===== src/rtl/alu_exec_pkg.sv =====
// Shared constants for the ALU execute stage: opcodes, flag bit positions,
// FSM state encoding and the Z/N/C/V flag packing helper.
package alu_exec_pkg;

  localparam int DATA_W = 16;

  localparam logic [3:0] ALU_OPX_ADD   = 4'd0;
  localparam logic [3:0] ALU_OPX_ADC   = 4'd1;
  localparam logic [3:0] ALU_OPX_SUB   = 4'd2;
  localparam logic [3:0] ALU_OPX_SBC   = 4'd3;
  localparam logic [3:0] ALU_OPX_AND   = 4'd4;
  localparam logic [3:0] ALU_OPX_OR    = 4'd5;
  localparam logic [3:0] ALU_OPX_XOR   = 4'd6;
  localparam logic [3:0] ALU_OPX_NOT   = 4'd7;
  localparam logic [3:0] ALU_OPX_MOV   = 4'd8;
  localparam logic [3:0] ALU_OPX_SHL   = 4'd9;
  localparam logic [3:0] ALU_OPX_SHR   = 4'd10;
  localparam logic [3:0] ALU_OPX_SRA   = 4'd11;
  localparam logic [3:0] ALU_OPX_MUL   = 4'd12;
  localparam logic [3:0] ALU_OPX_CMP   = 4'd13;
  localparam logic [3:0] ALU_OPX_RSV14 = 4'd14;
  localparam logic [3:0] ALU_OPX_RSV15 = 4'd15;

  localparam int ALU_FLAG_Z = 3;
  localparam int ALU_FLAG_N = 2;
  localparam int ALU_FLAG_C = 1;
  localparam int ALU_FLAG_V = 0;

  typedef enum logic {
    ALU_ST_IDLE = 1'b0,
    ALU_ST_RUN  = 1'b1
  } alu_state_t;

  function automatic logic [3:0] mk_flags(input logic [DATA_W-1:0] res,
                                          input logic c, input logic v);
    logic [3:0] f;
    f             = '0;
    f[ALU_FLAG_Z] = (res == '0);
    f[ALU_FLAG_N] = res[DATA_W-1];
    f[ALU_FLAG_C] = c;
    f[ALU_FLAG_V] = v;
    return f;
  endfunction

endpackage


===== src/rtl/alu_exec_if.sv =====
// Operand/opcode request and result/handshake bundle between the control
// sequencer (master) and the ALU execute stage (slave).
interface alu_exec_if;
  import alu_exec_pkg::*;

  logic [DATA_W-1:0] ALUA_DATA;
  logic [DATA_W-1:0] ALUB_DATA;
  logic [3:0]        ALU_OPX;
  logic              ALU_START;
  logic [DATA_W-1:0] ALU_R;
  logic [3:0]        ALU_FLAGS;
  logic              ALU_BUSY;
  logic              ALU_DONE;

  modport master (
    output ALUA_DATA, ALUB_DATA, ALU_OPX, ALU_START,
    input  ALU_R, ALU_FLAGS, ALU_BUSY, ALU_DONE
  );

  modport slave (
    input  ALUA_DATA, ALUB_DATA, ALU_OPX, ALU_START,
    output ALU_R, ALU_FLAGS, ALU_BUSY, ALU_DONE
  );
endinterface


===== src/rtl/alu_adder.sv =====
// 16-bit add/subtract with carry-in. When sub=1 it computes a-b-cin and
// reports borrow on carry; ovf is two's-complement overflow in both modes.
module alu_adder
  import alu_exec_pkg::*;
(
  input  logic [DATA_W-1:0] a,
  input  logic [DATA_W-1:0] b,
  input  logic              cin,
  input  logic              sub,
  output logic [DATA_W-1:0] sum,
  output logic              carry,
  output logic              ovf
);
  logic [DATA_W-1:0] b_eff;
  logic              c_eff;
  logic              cout;

  always_comb begin
    b_eff       = sub ? ~b : b;
    c_eff       = sub ? ~cin : cin;
    {cout, sum} = {1'b0, a} + {1'b0, b_eff} + {{DATA_W{1'b0}}, c_eff};
    carry       = cout ^ sub;
    ovf         = (a[DATA_W-1] == b_eff[DATA_W-1]) && (sum[DATA_W-1] != a[DATA_W-1]);
  end
endmodule


===== src/rtl/alu_exec.sv =====
// ALU execute stage: single-cycle arithmetic/logic, bit-serial shifts and an
// optional shift-add multiplier (enabled by defining ALU_MUL_EN).
module alu_exec
  import alu_exec_pkg::*;
(
  input  logic       CLK,
  input  logic       RESET,
  alu_exec_if.slave  bus
);
  alu_state_t        state, state_nxt;
  logic [DATA_W-1:0] r_q, r_nxt;
  logic [3:0]        flags_q, flags_nxt;
  logic              done_q, done_nxt;
  logic [4:0]        cnt_q, cnt_nxt;
  logic [DATA_W-1:0] acc_q, acc_nxt;
  logic [3:0]        op_q, op_nxt;
  logic [DATA_W-1:0] lres, shv;
  logic              sout;
  logic [DATA_W-1:0] add_a, add_b, add_sum;
  logic              add_cin, add_sub, add_carry, add_ovf;
`ifdef ALU_MUL_EN
  logic [DATA_W-1:0] lo_q, lo_nxt, mcand_q, mcand_nxt;
  logic [DATA_W:0]   mul_sum;
`endif

  alu_adder u_adder (
    .a(add_a), .b(add_b), .cin(add_cin), .sub(add_sub),
    .sum(add_sum), .carry(add_carry), .ovf(add_ovf)
  );

  // Adder is shared: operands from the bus while idle, multiply accumulate while running
  always_comb begin
    add_a   = bus.ALUA_DATA;
    add_b   = bus.ALUB_DATA;
    add_cin = 1'b0;
    add_sub = 1'b0;
    if (state == ALU_ST_IDLE) begin
      add_sub = (bus.ALU_OPX == ALU_OPX_SUB) || (bus.ALU_OPX == ALU_OPX_SBC) ||
                (bus.ALU_OPX == ALU_OPX_CMP);
      if ((bus.ALU_OPX == ALU_OPX_ADC) || (bus.ALU_OPX == ALU_OPX_SBC))
        add_cin = flags_q[ALU_FLAG_C];
    end
`ifdef ALU_MUL_EN
    else begin
      add_a = acc_q;
      add_b = mcand_q;
    end
`endif
  end

  always_comb begin
    state_nxt = state;
    r_nxt     = r_q;
    flags_nxt = flags_q;
    done_nxt  = 1'b0;
    cnt_nxt   = cnt_q;
    acc_nxt   = acc_q;
    op_nxt    = op_q;
    lres      = '0;
    shv       = acc_q;
    sout      = 1'b0;
`ifdef ALU_MUL_EN
    lo_nxt    = lo_q;
    mcand_nxt = mcand_q;
    mul_sum   = '0;
`endif
    case (state)
      ALU_ST_IDLE: begin
        if (bus.ALU_START) begin
          op_nxt  = bus.ALU_OPX;
          acc_nxt = bus.ALUA_DATA;
          case (bus.ALU_OPX)
            ALU_OPX_ADD, ALU_OPX_ADC, ALU_OPX_SUB, ALU_OPX_SBC: begin
              r_nxt     = add_sum;
              flags_nxt = mk_flags(add_sum, add_carry, add_ovf);
              done_nxt  = 1'b1;
            end
            ALU_OPX_CMP: begin
              flags_nxt = mk_flags(add_sum, add_carry, add_ovf);
              done_nxt  = 1'b1;
            end
            ALU_OPX_AND, ALU_OPX_OR, ALU_OPX_XOR, ALU_OPX_NOT, ALU_OPX_MOV: begin
              case (bus.ALU_OPX)
                ALU_OPX_AND: lres = bus.ALUA_DATA & bus.ALUB_DATA;
                ALU_OPX_OR:  lres = bus.ALUA_DATA | bus.ALUB_DATA;
                ALU_OPX_XOR: lres = bus.ALUA_DATA ^ bus.ALUB_DATA;
                ALU_OPX_NOT: lres = ~bus.ALUA_DATA;
                default:     lres = bus.ALUB_DATA;
              endcase
              r_nxt     = lres;
              flags_nxt = mk_flags(lres, 1'b0, 1'b0);
              done_nxt  = 1'b1;
            end
            ALU_OPX_SHL, ALU_OPX_SHR, ALU_OPX_SRA: begin
              if (bus.ALUB_DATA[3:0] == 4'd0) begin
                r_nxt     = bus.ALUA_DATA;
                flags_nxt = mk_flags(bus.ALUA_DATA, 1'b0, 1'b0);
                done_nxt  = 1'b1;
              end else begin
                cnt_nxt   = {1'b0, bus.ALUB_DATA[3:0]};
                state_nxt = ALU_ST_RUN;
              end
            end
`ifdef ALU_MUL_EN
            ALU_OPX_MUL: begin
              acc_nxt   = '0;
              lo_nxt    = bus.ALUB_DATA;
              mcand_nxt = bus.ALUA_DATA;
              cnt_nxt   = 5'd16;
              state_nxt = ALU_ST_RUN;
            end
`endif
            ALU_OPX_RSV14, ALU_OPX_RSV15: begin
              r_nxt    = bus.ALUA_DATA;
              done_nxt = 1'b1;
            end
            default: begin
              r_nxt    = bus.ALUA_DATA;
              done_nxt = 1'b1;
            end
          endcase
        end
      end
      ALU_ST_RUN: begin
        cnt_nxt = cnt_q - 5'd1;
        case (op_q)
          ALU_OPX_SHL: begin shv = {acc_q[DATA_W-2:0], 1'b0};       sout = acc_q[DATA_W-1]; end
          ALU_OPX_SHR: begin shv = {1'b0, acc_q[DATA_W-1:1]};       sout = acc_q[0];        end
          ALU_OPX_SRA: begin shv = {acc_q[DATA_W-1], acc_q[DATA_W-1:1]}; sout = acc_q[0];   end
          default: ;
        endcase
        acc_nxt = shv;
`ifdef ALU_MUL_EN
        // {acc, lo} is the 32-bit partial product; conditionally add, then shift right
        if (op_q == ALU_OPX_MUL) begin
          mul_sum = lo_q[0] ? {add_carry, add_sum} : {1'b0, acc_q};
          acc_nxt = mul_sum[DATA_W:1];
          lo_nxt  = {mul_sum[0], lo_q[DATA_W-1:1]};
        end
`endif
        if (cnt_q == 5'd1) begin
          state_nxt = ALU_ST_IDLE;
          done_nxt  = 1'b1;
`ifdef ALU_MUL_EN
          if (op_q == ALU_OPX_MUL) begin
            r_nxt     = lo_nxt;
            flags_nxt = mk_flags(lo_nxt, |acc_nxt, 1'b0);
          end else
`endif
          begin
            r_nxt     = shv;
            flags_nxt = mk_flags(shv, sout, 1'b0);
          end
        end
      end
      default: state_nxt = ALU_ST_IDLE;
    endcase
  end

  always_ff @(posedge CLK) begin
    if (RESET) begin
      state   <= ALU_ST_IDLE;
      r_q     <= '0;
      flags_q <= '0;
      done_q  <= 1'b0;
      cnt_q   <= '0;
    end else begin
      state   <= state_nxt;
      r_q     <= r_nxt;
      flags_q <= flags_nxt;
      done_q  <= done_nxt;
      cnt_q   <= cnt_nxt;
    end
  end

  // Working operands only matter while RUN, which reset already leaves
  always_ff @(posedge CLK) begin
    acc_q   <= acc_nxt;
    op_q    <= op_nxt;
`ifdef ALU_MUL_EN
    lo_q    <= lo_nxt;
    mcand_q <= mcand_nxt;
`endif
  end

  assign bus.ALU_R     = r_q;
  assign bus.ALU_FLAGS = flags_q;
  assign bus.ALU_BUSY  = (state == ALU_ST_RUN);
  assign bus.ALU_DONE  = done_q;
endmodule


===== src/flat_wrapper.sv =====
// flat-port wrapper written by rule: the top's interface ports become plain ports
module alu_exec_flat import alu_exec_pkg::*;
  (CLK, RESET, bus_ALUA_DATA, bus_ALUB_DATA, bus_ALU_OPX, bus_ALU_START, bus_ALU_R, bus_ALU_FLAGS, bus_ALU_BUSY, bus_ALU_DONE);
  alu_exec_if bus_i ();
  input  logic CLK;
  input  logic RESET;
  input wire logic [$bits(bus_i.ALUA_DATA)-1:0] bus_ALUA_DATA;
  input wire logic [$bits(bus_i.ALUB_DATA)-1:0] bus_ALUB_DATA;
  input wire logic [$bits(bus_i.ALU_OPX)-1:0] bus_ALU_OPX;
  input wire logic [$bits(bus_i.ALU_START)-1:0] bus_ALU_START;
  output wire logic [$bits(bus_i.ALU_R)-1:0] bus_ALU_R;
  output wire logic [$bits(bus_i.ALU_FLAGS)-1:0] bus_ALU_FLAGS;
  output wire logic [$bits(bus_i.ALU_BUSY)-1:0] bus_ALU_BUSY;
  output wire logic [$bits(bus_i.ALU_DONE)-1:0] bus_ALU_DONE;
  assign bus_i.ALUA_DATA = bus_ALUA_DATA;
  assign bus_i.ALUB_DATA = bus_ALUB_DATA;
  assign bus_i.ALU_OPX = bus_ALU_OPX;
  assign bus_i.ALU_START = bus_ALU_START;
  assign bus_ALU_R = bus_i.ALU_R;
  assign bus_ALU_FLAGS = bus_i.ALU_FLAGS;
  assign bus_ALU_BUSY = bus_i.ALU_BUSY;
  assign bus_ALU_DONE = bus_i.ALU_DONE;
  alu_exec u_core (.CLK(CLK), .RESET(RESET), .bus(bus_i));
endmodule

===== config.mk =====
export PLATFORM = ihp-sg13g2
export DESIGN_NAME = alu_exec_flat
export DESIGN_NICKNAME = d
export VERILOG_FILES = /design/src/rtl/alu_exec_pkg.sv /design/src/rtl/alu_exec_if.sv /design/src/rtl/alu_adder.sv /design/src/rtl/alu_exec.sv /design/src/flat_wrapper.sv
export SDC_FILE = /design/constraint.sdc
export NUM_CORES = 1
export LEC_CHECK = 0
export BUFFER_PORTS_ARGS = -buffer_cell sg13g2_buf_2
export CAP_MARGIN = 0
export CORE_MARGIN = 24
export CORE_UTILIZATION = 65
export DETAILED_ROUTE_END_ITERATION = 10
export PLACE_DENSITY = 0.89
export SLEW_MARGIN = 30
export SYNTH_ARGS = -nofsm -noshare
export SYNTH_HDL_FRONTEND = slang
export SYNTH_SLANG_ARGS = --single-unit
export TNS_END_PERCENT = 20

===== constraint.sdc =====
create_clock -name CLK -period 6.4 [get_ports CLK]
set_clock_uncertainty 0.15 [all_clocks]
set_input_delay 1.28 -clock CLK [delete_from_list [all_inputs] [get_ports CLK]]
set_output_delay 1.28 -clock CLK [all_outputs]
set_load 0.02 [all_outputs]

==> run_results.csv, run 1 <==
group,metric,value,unit
critical_path,reg2reg_to,"u_core.bus.ALU_FLAGS[3]$_SDFFE_PP0P_",
critical_path,cpMostUsedCell,"a221oi_1",
die,start_util,0.681,
detailed_routing,drt-metal2-wl,12000,um
sta,setup_tns,0,ps
critical_path,cp-end-kind,"flop",
cts,cts_buffers,9,
synth,ys_types,33,
critical_path,crit_start,"bus_ALU_OPX[3]",
detailed_routing,detail-route-antenna-nets,0,
critical_path,cp.required,6370,ps
die,die_w,174,um
detailed_routing,drt-pass1-iter-count,5,
synth,netlist.area_leader.share,0.221,
global_routing,grt_pass1_vias,6524,
synth,synth_cells,904,
critical_path,cpMaxStageDelayCell,"a221oi_1",
sta,drv_fanout,0,
cts,cts_hold_buffers,0,
power_and_ir_drop,p_leak,299,nW
die,rows,32,
die,ioPinCount,61,
outcome,status,"finished clean",
synth,syn_avg_cell_area,11.5,um2
detailed_routing,post-route-drc-count,0,
critical_path,slowest_delay,300,ps
critical_path,critical_path_class,"in -> reg",
critical_path,crit_fanout,8,
die,tap_cells,0,
synth,synth_area_leaders,"dfrbpq_1 (22%), o21ai_1 (11%), a21oi_1 (8.0%)",
power_and_ir_drop,power_density,77.1,mW/mm2
die,coreArea,0.0153,mm2
layout,layout-drive-gt1-share,0.0721,
sta,whs,154,ps
detailed_routing,wl_metal4,3170,um
sta,hold_viol_final,0,
hold_path,hold_depth,2,
cts,clock_latency,230,ps
cts,clk_path_buf_depth,2,
cts,clock-root-buffer,"buf_4",
cts,cts_setup_buffers,0,
layout,area_growth,8.58,%
power_and_ir_drop,peakVddDrop,1890,uV
die,dieArea,0.0304,mm2
critical_path,worst-r2r-setup-slack,3230,ps
layout,antennaDiodeCount,0,
hold_path,hp-class,"reg -> reg",
die,die_h,174,um
detailed_routing,routedWlPerCell,27.1,um
cts,cts_tree,"done",
synth,yosysWarningCount,1,
power_and_ir_drop,total_power,870,uW
cts,cts_resized,0,
synth,synth_top_area_cell,"dfrbpq_1",
global_routing,antenna_found_initial,0,
critical_path,crit_chain,"buf_2 -> buf_1 -> and2_1 -> a22oi_1 -> buf_1 -> o21ai_1 -> nand2_1 -> a221oi_1 -> a221oi_1 -> a21o_1 -> a221oi_1 -> a221oi_1 -> nor3_2 -> a21o_1 -> nand4_1 -> a21o_1",
placed_design,hpwlAfterDp,22800,um
global_routing,grt.total_usage,0.120,
synth,seq_area_frac_synth,0.221,
cts,numClockSinks,47,
sta,maxSlewHeadroom,0.803,
sta,setup-violations-final,0,
sta,period_minus_slack,4280,ps
global_routing,overflow,0,
synth,ys_ff_latch,47,
sta,final_max_slew_viol_count,0,
detailed_routing,vias,7263,
flow_run,cap_violations,0,
cts,cts-htree-levels,3,
placed_design,io_buffer_count,60,
critical_path,crit-reg2reg-launch,"u_core.bus.ALU_BUSY$_SDFF_PP0_",
critical_path,r2r_cells,13,
global_routing,grt_max_degree,9,
critical_path,startpoint_type,"primary input",
global_routing,grt_first_pass_wirelength,43600,um
detailed_routing,dr.first_iter.drc_count,756,
sta,rsz0062_at_grt,"no",
hold_path,hp-start,"u_core.bus.ALU_FLAGS[0]$_SDFFE_PP0P_",
critical_path,worstPathArrival,4250,ps
placed_design,gp_congestion,0.573,
cts,clkTransAtPathRegs,50,ps
layout,postLayoutCoreUtil,0.739,
critical_path,endpoint,"u_core.bus.ALU_FLAGS[3]$_SDFFE_PP0P_",
detailed_routing,avgViaCountPerCell,7.18,
detailed_routing,dr_wl_metal3,12000,um
sta,worst_pin_slew,493,ps
layout,nNetsFinal,1052,
sta,fin_crit_sh,0.668,
detailed_routing,drt_wl_total,27500,um
sta,max_freq,234,MHz
synth,mappedNetlistArea,0.0104,mm2
-- registers in the layout (all words and copies together) (netlist names) --
signal and count:
u_core.acc_q 16, u_core.bus.ALU_R 16, u_core.cnt_q 5, u_core.bus.ALU_FLAGS 4
u_core.op_q 4, u_core.bus.ALU_BUSY 1, u_core.bus.ALU_DONE 1
-- through the flow --
stage,setup WS (ps),instances,cell area [um2]
6_report,2120,1012,11300
4_1_cts,2220,1012,11300
3_5_place_dp,1980,1002,11200
3_3_place_gp,2190,1002,11200
2_1_floorplan,2840,950,10700
5_1_grt,1990,1012,11300
-- metal layers --
layer / part of all wire / GRT usage / up-vias
Metal5: 0.0075 / 0.00114 / -
Metal4: 0.12 / 0.00681 / 29
Metal3: 0.44 / 0.186 / 635
Metal2: 0.44 / 0.298 / 3236
Metal1: - / - / 3363
-- how the worst min path moves through the flow --
stage                                                 to  slack (ps)
detailed placement      u_core.bus.ALU_R[4]$_SDFFE_PP0P_         140
floorplan                   u_core.cnt_q[4]$_SDFFE_PP0P_         140
global placement        u_core.bus.ALU_R[1]$_SDFFE_PP0P_         130
global route            u_core.bus.ALU_R[7]$_SDFFE_PP0P_         180
finish              u_core.bus.ALU_FLAGS[0]$_SDFFE_PP0P_         150
CTS                     u_core.bus.ALU_R[4]$_SDFFE_PP0P_         150
-- logic make-up after synthesis --
logic type | after synthesis | share of synthesized area
buf+inv | 133 | 0.0930
simple gates | 357 | 0.297
other cells | 1 | 0.000698
flops | 47 | 0.221
mux | 13 | 0.0227
compound gates | 300 | 0.291
xor+xnor | 53 | 0.0740
-- cell type report --
type / count / area, um2
multi-input combinational: 723 / 7120
fill: 768 / 3980
sequential: 47 / 2300
timing repair buffer: 151 / 1200
tie: 47 / 341
inverter: 34 / 185
clock buffer: 9 / 131
clock inverter: 1 / 5.44
-- Yosys cell counts, drive strengths merged --
| cell | instances |
|---|---|
| a21o | 25 |
| a21oi | 92 |
| a221oi | 30 |
| a22oi | 29 |
| and2 | 17 |
| and3 | 2 |
| and4 | 3 |
| buf | 99 |
| dfrbpq | 47 |
| inv | 34 |
| mux2 | 13 |
| nand2 | 94 |
| nand2b | 14 |
| nand3 | 22 |
| nand3b | 9 |
| nand4 | 11 |
| nor2 | 91 |
| nor2b | 24 |
| nor3 | 31 |
| nor4 | 17 |
| o21ai | 124 |
| or2 | 7 |
| or3 | 12 |
| or4 | 3 |
| tiehi | 1 |
| xnor2 | 39 |
| xor2 | 14 |
-- power breakdown --
part / total (mW) / internal [mW] / switching, mW
clock: 0.118 / 0.0522 / 0.0653
sequential: 0.448 / 0.431 / 0.0168
combinational: 0.305 / 0.112 / 0.193
total: 0.870 / 0.595 / 0.275
-- critical path: cells and delay by family --
family          cells  cell delay (ps)
compound gates      9             1720
simple gates        4              810
buf+inv             3              420
-- cells in the final DEF, fill, tap and decap left out, types with 25 or more instances in the layout --
master    instances
xnor2_1          39
dfrbpq_1         47
nor3_1           30
buf_2            60
inv_1            35
buf_1            91
tiehi            47
a22oi_1          29
o21ai_1         124
a21o_1           25
a21oi_1          92
nor2_1           89
a221oi_1         30
nand2_1          94
(Power assumes the default switching activity.)
==> run 2: changes to the inputs <==
CORE_UTILIZATION = 56   (was 65)
PLACE_DENSITY = 0.82   (was 0.89)
clock period = 3.91 ns   (was 6.4 ns; I/O delays follow)
==> run 2 against run 1 <==
Compared with the run above: hold slack worse by 2.6 ps; count of clock-buffer cells in the layout is the same; critical path type unchanged; cell count grew 0.49%; total power rose by 63%; critical path depth unchanged; combinational power up 62%; first-iteration DRC count shrank 17%; sequential share of layout area shrank 0.065 points; via count down 5.9%; critical endpoint unchanged; largest power group unchanged; sequential power rose by 63%; flip-flop and latch count stayed put.
==> run_results.csv, run 2 (same netlist as run 1, synthesis figures left out) <==
group,metric,value,unit
cts,clock-root-buffer,"buf_4",
cts,clock_latency,230,ps
critical_path,critical_path_class,"in -> reg",
die,die_w,184,um
die,ioPinCount,61,
die,tap_cells,0,
die,start_util,0.579,
sta,setup-violations-final,0,
cts,cts_tree,"done",
power_and_ir_drop,peakVddDrop,2020,uV
layout,antennaDiodeCount,0,
layout,layout_common_cells,"o21ai_1 (124), buf_1 (96), nand2_1 (94)",
detailed_routing,dr.first_iter.drc_count,631,
detailed_routing,detail-route-antenna-nets,0,
detailed_routing,routedWlPerCell,25.9,um
cts,cts_buffers,9,
global_routing,grt_first_pass_wirelength,41300,um
flow_run,cap_violations,0,
power_and_ir_drop,p_leak,447,nW
placed_design,hpwlAfterDp,21700,um
die,coreArea,0.0180,mm2
detailed_routing,vias,6838,
layout,fill_cells,1076,
critical_path,worstPathArrival,3440,ps
sta,rsz0062_at_grt,"no",
sta,maxSlewHeadroom,0.822,
die,rows,35,
cts,cts-htree-levels,3,
critical_path,crit_fanout,8,
sta,setup_tns,0,ps
power_and_ir_drop,power_density,126,mW/mm2
layout,nNetsFinal,1057,
sta,final_max_slew_viol_count,0,
cts,clkTransAtPathRegs,50,ps
detailed_routing,top_layer,"Metal5",
placed_design,gp_congestion,0.548,
detailed_routing,post-route-drc-count,0,
sta,whs,151,ps
detailed_routing,wl_metal4,2170,um
global_routing,grt_pass1_vias,6416,
global_routing,grt.total_usage,0.104,
cts,clk_path_buf_depth,2,
cts,numClockSinks,47,
cts,cts_resized,0,
detailed_routing,dr_wl_metal3,11600,um
die,dieArea,0.0340,mm2
outcome,status,"finished clean",
detailed_routing,drt_wl_total,26300,um
sta,hold_viol_final,0,
critical_path,cp.required,3880,ps
layout,layout_commonest_cell,"o21ai_1",
global_routing,grt_max_degree,9,
sta,worst_pin_slew,446,ps
sta,period_minus_slack,3470,ps
critical_path,startpoint_type,"primary input",
die,die_h,184,um
hold_path,hp-class,"reg -> reg",
layout,layout-drive-gt1-share,0.0718,
sta,max_freq,288,MHz
detailed_routing,avgViaCountPerCell,6.72,
detailed_routing,drt-pass1-iter-count,5,
cts,cts_setup_buffers,0,
placed_design,io_buffer_count,60,
detailed_routing,drt-metal2-wl,12400,um
cts,cts_hold_buffers,0,
sta,fin_crit_sh,0.889,
layout,postLayoutCoreUtil,0.630,
critical_path,cp-end-kind,"flop",
global_routing,overflow,0,
layout,area_growth,8.93,%
sta,drv_fanout,0,
global_routing,antenna_found_initial,0,
[run 2: changes by cell type in the layout (fill, tap and decap cells not counted)]
cell | before | now
buf_1 | 91 | 96
[run 2: metal layers]
layer,global-route usage,vias to the layer above
Metal5,0,-
Metal4,0.00279,21
Metal3,0.161,379
Metal2,0.263,3067
Metal1,-,3371
[run 2: where the power goes]
| part | internal, mW | switching, mW |
|---|---|---|
| Clock | 0.0856 | 0.110 |
| Combinational | 0.184 | 0.310 |
| Sequential | 0.706 | 0.0267 |
| Total | 0.975 | 0.446 |
[run 2: path summary, 6_finish.rpt]
check        slack, ps                                   end                                  from  cells after the start
max                440  u_core.bus.ALU_FLAGS[3]$_SDFFE_PP0P_                        bus_ALU_OPX[2]                     16
min                150  u_core.bus.ALU_FLAGS[0]$_SDFFE_PP0P_  u_core.bus.ALU_FLAGS[0]$_SDFFE_PP0P_                      2
min reg2reg        150  u_core.bus.ALU_FLAGS[0]$_SDFFE_PP0P_  u_core.bus.ALU_FLAGS[0]$_SDFFE_PP0P_                      2
max reg2reg        870  u_core.bus.ALU_FLAGS[3]$_SDFFE_PP0P_        u_core.bus.ALU_BUSY$_SDFF_PP0_                     13
[run 2: layout make-up]
class	instances	area (um2)	area share
Multi-Input combinational cell	723	7120	0.629
Sequential cell	47	2300	0.203
Timing Repair Buffer	156	1240	0.110
Tie cell	47	341	0.0301
Inverter	34	185	0.0163
Clock buffer	9	131	0.0115
Clock inverter	1	5.44	0.000481
[run 2: through the flow]
stage	instances	power (mW)	cell area (um2)	worst slack [ps]
2_1_floorplan	950	1.09	10700	851
3_3_place_gp	1007	1.21	11200	355
3_5_place_dp	1007	1.22	11200	257
4_1_cts	1017	1.42	11300	523
5_1_grt	1017	1.50	11300	272
6_report	1017	1.42	11300	436
[run 2: worst max-delay path: stages]
cell and delay [ps]:
buf_2 110, buf_1 150, or2_1 230, o21ai_1 110
nand4_1 100, nand3_1 120, a221oi_1 220, buf_1 160
a21oi_1 80, a221oi_1 390, mux2_1 250, mux2_1 140
xnor2_1 110, nand4_1 180, nor4_1 160, a21o_1 150
==> run 3: changes to the inputs <==
CORE_ASPECT_RATIO = 0.75   (was unset)
SLEW_MARGIN = 25   (was 30)
==> run 3 against run 2 <==
Compared with the run above: die area rose by 0.40%; non-clock buffer count did not move; sequential power barely moved; combinational power barely moved; clock power rose by 50%; sequential share of layout area fell by 0.15 points; hold slack got worse by 7.5 ps; flip-flop and latch count did not move; cell count did not move; global-route usage fell by 0.32 points; critical path type unchanged; critical endpoint unchanged.
==> run_results.csv, run 3 (same netlist as run 1, synthesis figures left out) <==
group,metric,value,unit
outcome,status,"finished clean",
die,rows,30,
detailed_routing,post-route-drc-count,0,
cts,clock_latency,180,ps
power_and_ir_drop,power_density,133,mW/mm2
layout,layout_common_cells,"o21ai_1 (124), buf_1 (96), nand2_1 (94)",
global_routing,grt_pass1_vias,6488,
sta,setup_tns,0,ps
cts,clock-root-buffer,"buf_8",
critical_path,critical_path_class,"in -> reg",
detailed_routing,vias,6808,
critical_path,crit_fanout,8,
die,dieArea,0.0341,mm2
cts,clk_path_buf_depth,2,
die,die_w,205,um
cts,cts_setup_buffers,0,
sta,whs,144,ps
detailed_routing,wl_metal4,1610,um
detailed_routing,dr.first_iter.drc_count,571,
detailed_routing,avgViaCountPerCell,6.69,
sta,fin_crit_sh,0.942,
hold_path,hp-class,"reg -> reg",
detailed_routing,drt_wl_total,26300,um
global_routing,grt_max_degree,9,
power_and_ir_drop,p_leak,445,nW
critical_path,startpoint_type,"primary input",
layout,postLayoutCoreUtil,0.641,
global_routing,grt.total_usage,0.101,
cts,cts-htree-levels,3,
sta,setup-violations-final,0,
detailed_routing,drt-pass1-iter-count,5,
placed_design,io_buffer_count,60,
power_and_ir_drop,peakVddDrop,2780,uV
detailed_routing,dr_wl_metal3,13100,um
critical_path,worstPathArrival,3600,ps
sta,rsz0062_at_grt,"no",
layout,nNetsFinal,1057,
flow_run,cap_violations,0,
die,tap_cells,0,
layout,area_growth,9.72,%
placed_design,dpl_cell_area,0.0112,mm2
layout,final_area,0.0114,mm2
sta,hold_viol_final,0,
layout,layout-drive-gt1-share,0.0718,
sta,final_max_slew_viol_count,0,
cts,cts_tree,"done",
sta,drv_fanout,0,
cts,numClockSinks,47,
sta,worst_pin_slew,440,ps
detailed_routing,detail-route-antenna-nets,0,
cts,clkTransAtPathRegs,30,ps
die,die_h,166,um
global_routing,antenna_found_initial,0,
critical_path,cp-end-kind,"flop",
layout,antennaDiodeCount,0,
cts,cts_buffers,9,
placed_design,gp_congestion,0.564,
die,coreArea,0.0178,mm2
layout,layout_commonest_cell,"o21ai_1",
placed_design,hpwlAfterDp,21700,um
sta,period_minus_slack,3680,ps
global_routing,overflow,0,
sta,max_freq,272,MHz
die,ioPinCount,61,
sta,maxSlewHeadroom,0.824,
detailed_routing,routedWlPerCell,25.9,um
die,start_util,0.584,
cts,cts_hold_buffers,0,
detailed_routing,drt-metal2-wl,11500,um
global_routing,grt_first_pass_wirelength,41300,um
critical_path,cp.required,3830,ps
cts,cts_resized,0,
layout,fill_cells,1012,
==> run 3: layer usage <==
layer,share of wire,vias up,track usage
Metal5,0.0036,-,0.000306
Metal4,0.061,12,0.00255
Metal3,0.50,322,0.182
Metal2,0.44,3104,0.222
Metal1,-,3370,-
==> run 3: worst paths after layout <==
check	from	end	slack, ps	cells past startpoint
max	bus_ALU_OPX[2]	u_core.bus.ALU_FLAGS[3]$_SDFFE_PP0P_	230	16
min reg2reg	u_core.bus.ALU_R[1]$_SDFFE_PP0P_	u_core.bus.ALU_R[1]$_SDFFE_PP0P_	140	2
min	u_core.bus.ALU_R[1]$_SDFFE_PP0P_	u_core.bus.ALU_R[1]$_SDFFE_PP0P_	140	2
max reg2reg	u_core.bus.ALU_BUSY$_SDFF_PP0_	u_core.bus.ALU_FLAGS[3]$_SDFFE_PP0P_	660	14
==> run 3: layout make-up <==
class	count	area (um2)	area share
Sequential cell	47	2300	0.202
Clock inverter	1	5.44	0.000477
Clock buffer	9	212	0.0186
Tie cell	47	341	0.0299
Inverter	34	185	0.0162
Timing Repair Buffer	156	1240	0.109
Multi-Input combinational cell	723	7120	0.624
==> run 3: stage by stage <==
| stage | std cells | setup slack, ps | total power, mW |
|---|---|---|---|
| 2_1_floorplan | 950 | 851 | 1.09 |
| 3_3_place_gp | 1007 | 281 | 1.21 |
| 3_5_place_dp | 1007 | 182 | 1.22 |
| 4_1_cts | 1017 | 356 | 1.51 |
| 5_1_grt | 1017 | 56.1 | 1.60 |
| 6_report | 1017 | 228 | 1.52 |
==> run 3: report_power, final <==
part / internal, mW / switching [mW]
clock: 0.170 / 0.122
combinational: 0.184 / 0.310
sequential: 0.708 / 0.0264
==> run 3: critical path: stages <==
cell      delay [ps]
buf_2             90
buf_1            160
or2_1            250
o21ai_1          100
nand4_1          100
nand3_1          140
a221oi_1         270
a221oi_1         170
buf_1            160
a21o_1           160
a221oi_1         260
a221oi_1         110
nor3_2           240
xnor2_1          200
nor4_1           250
a21o_1           160
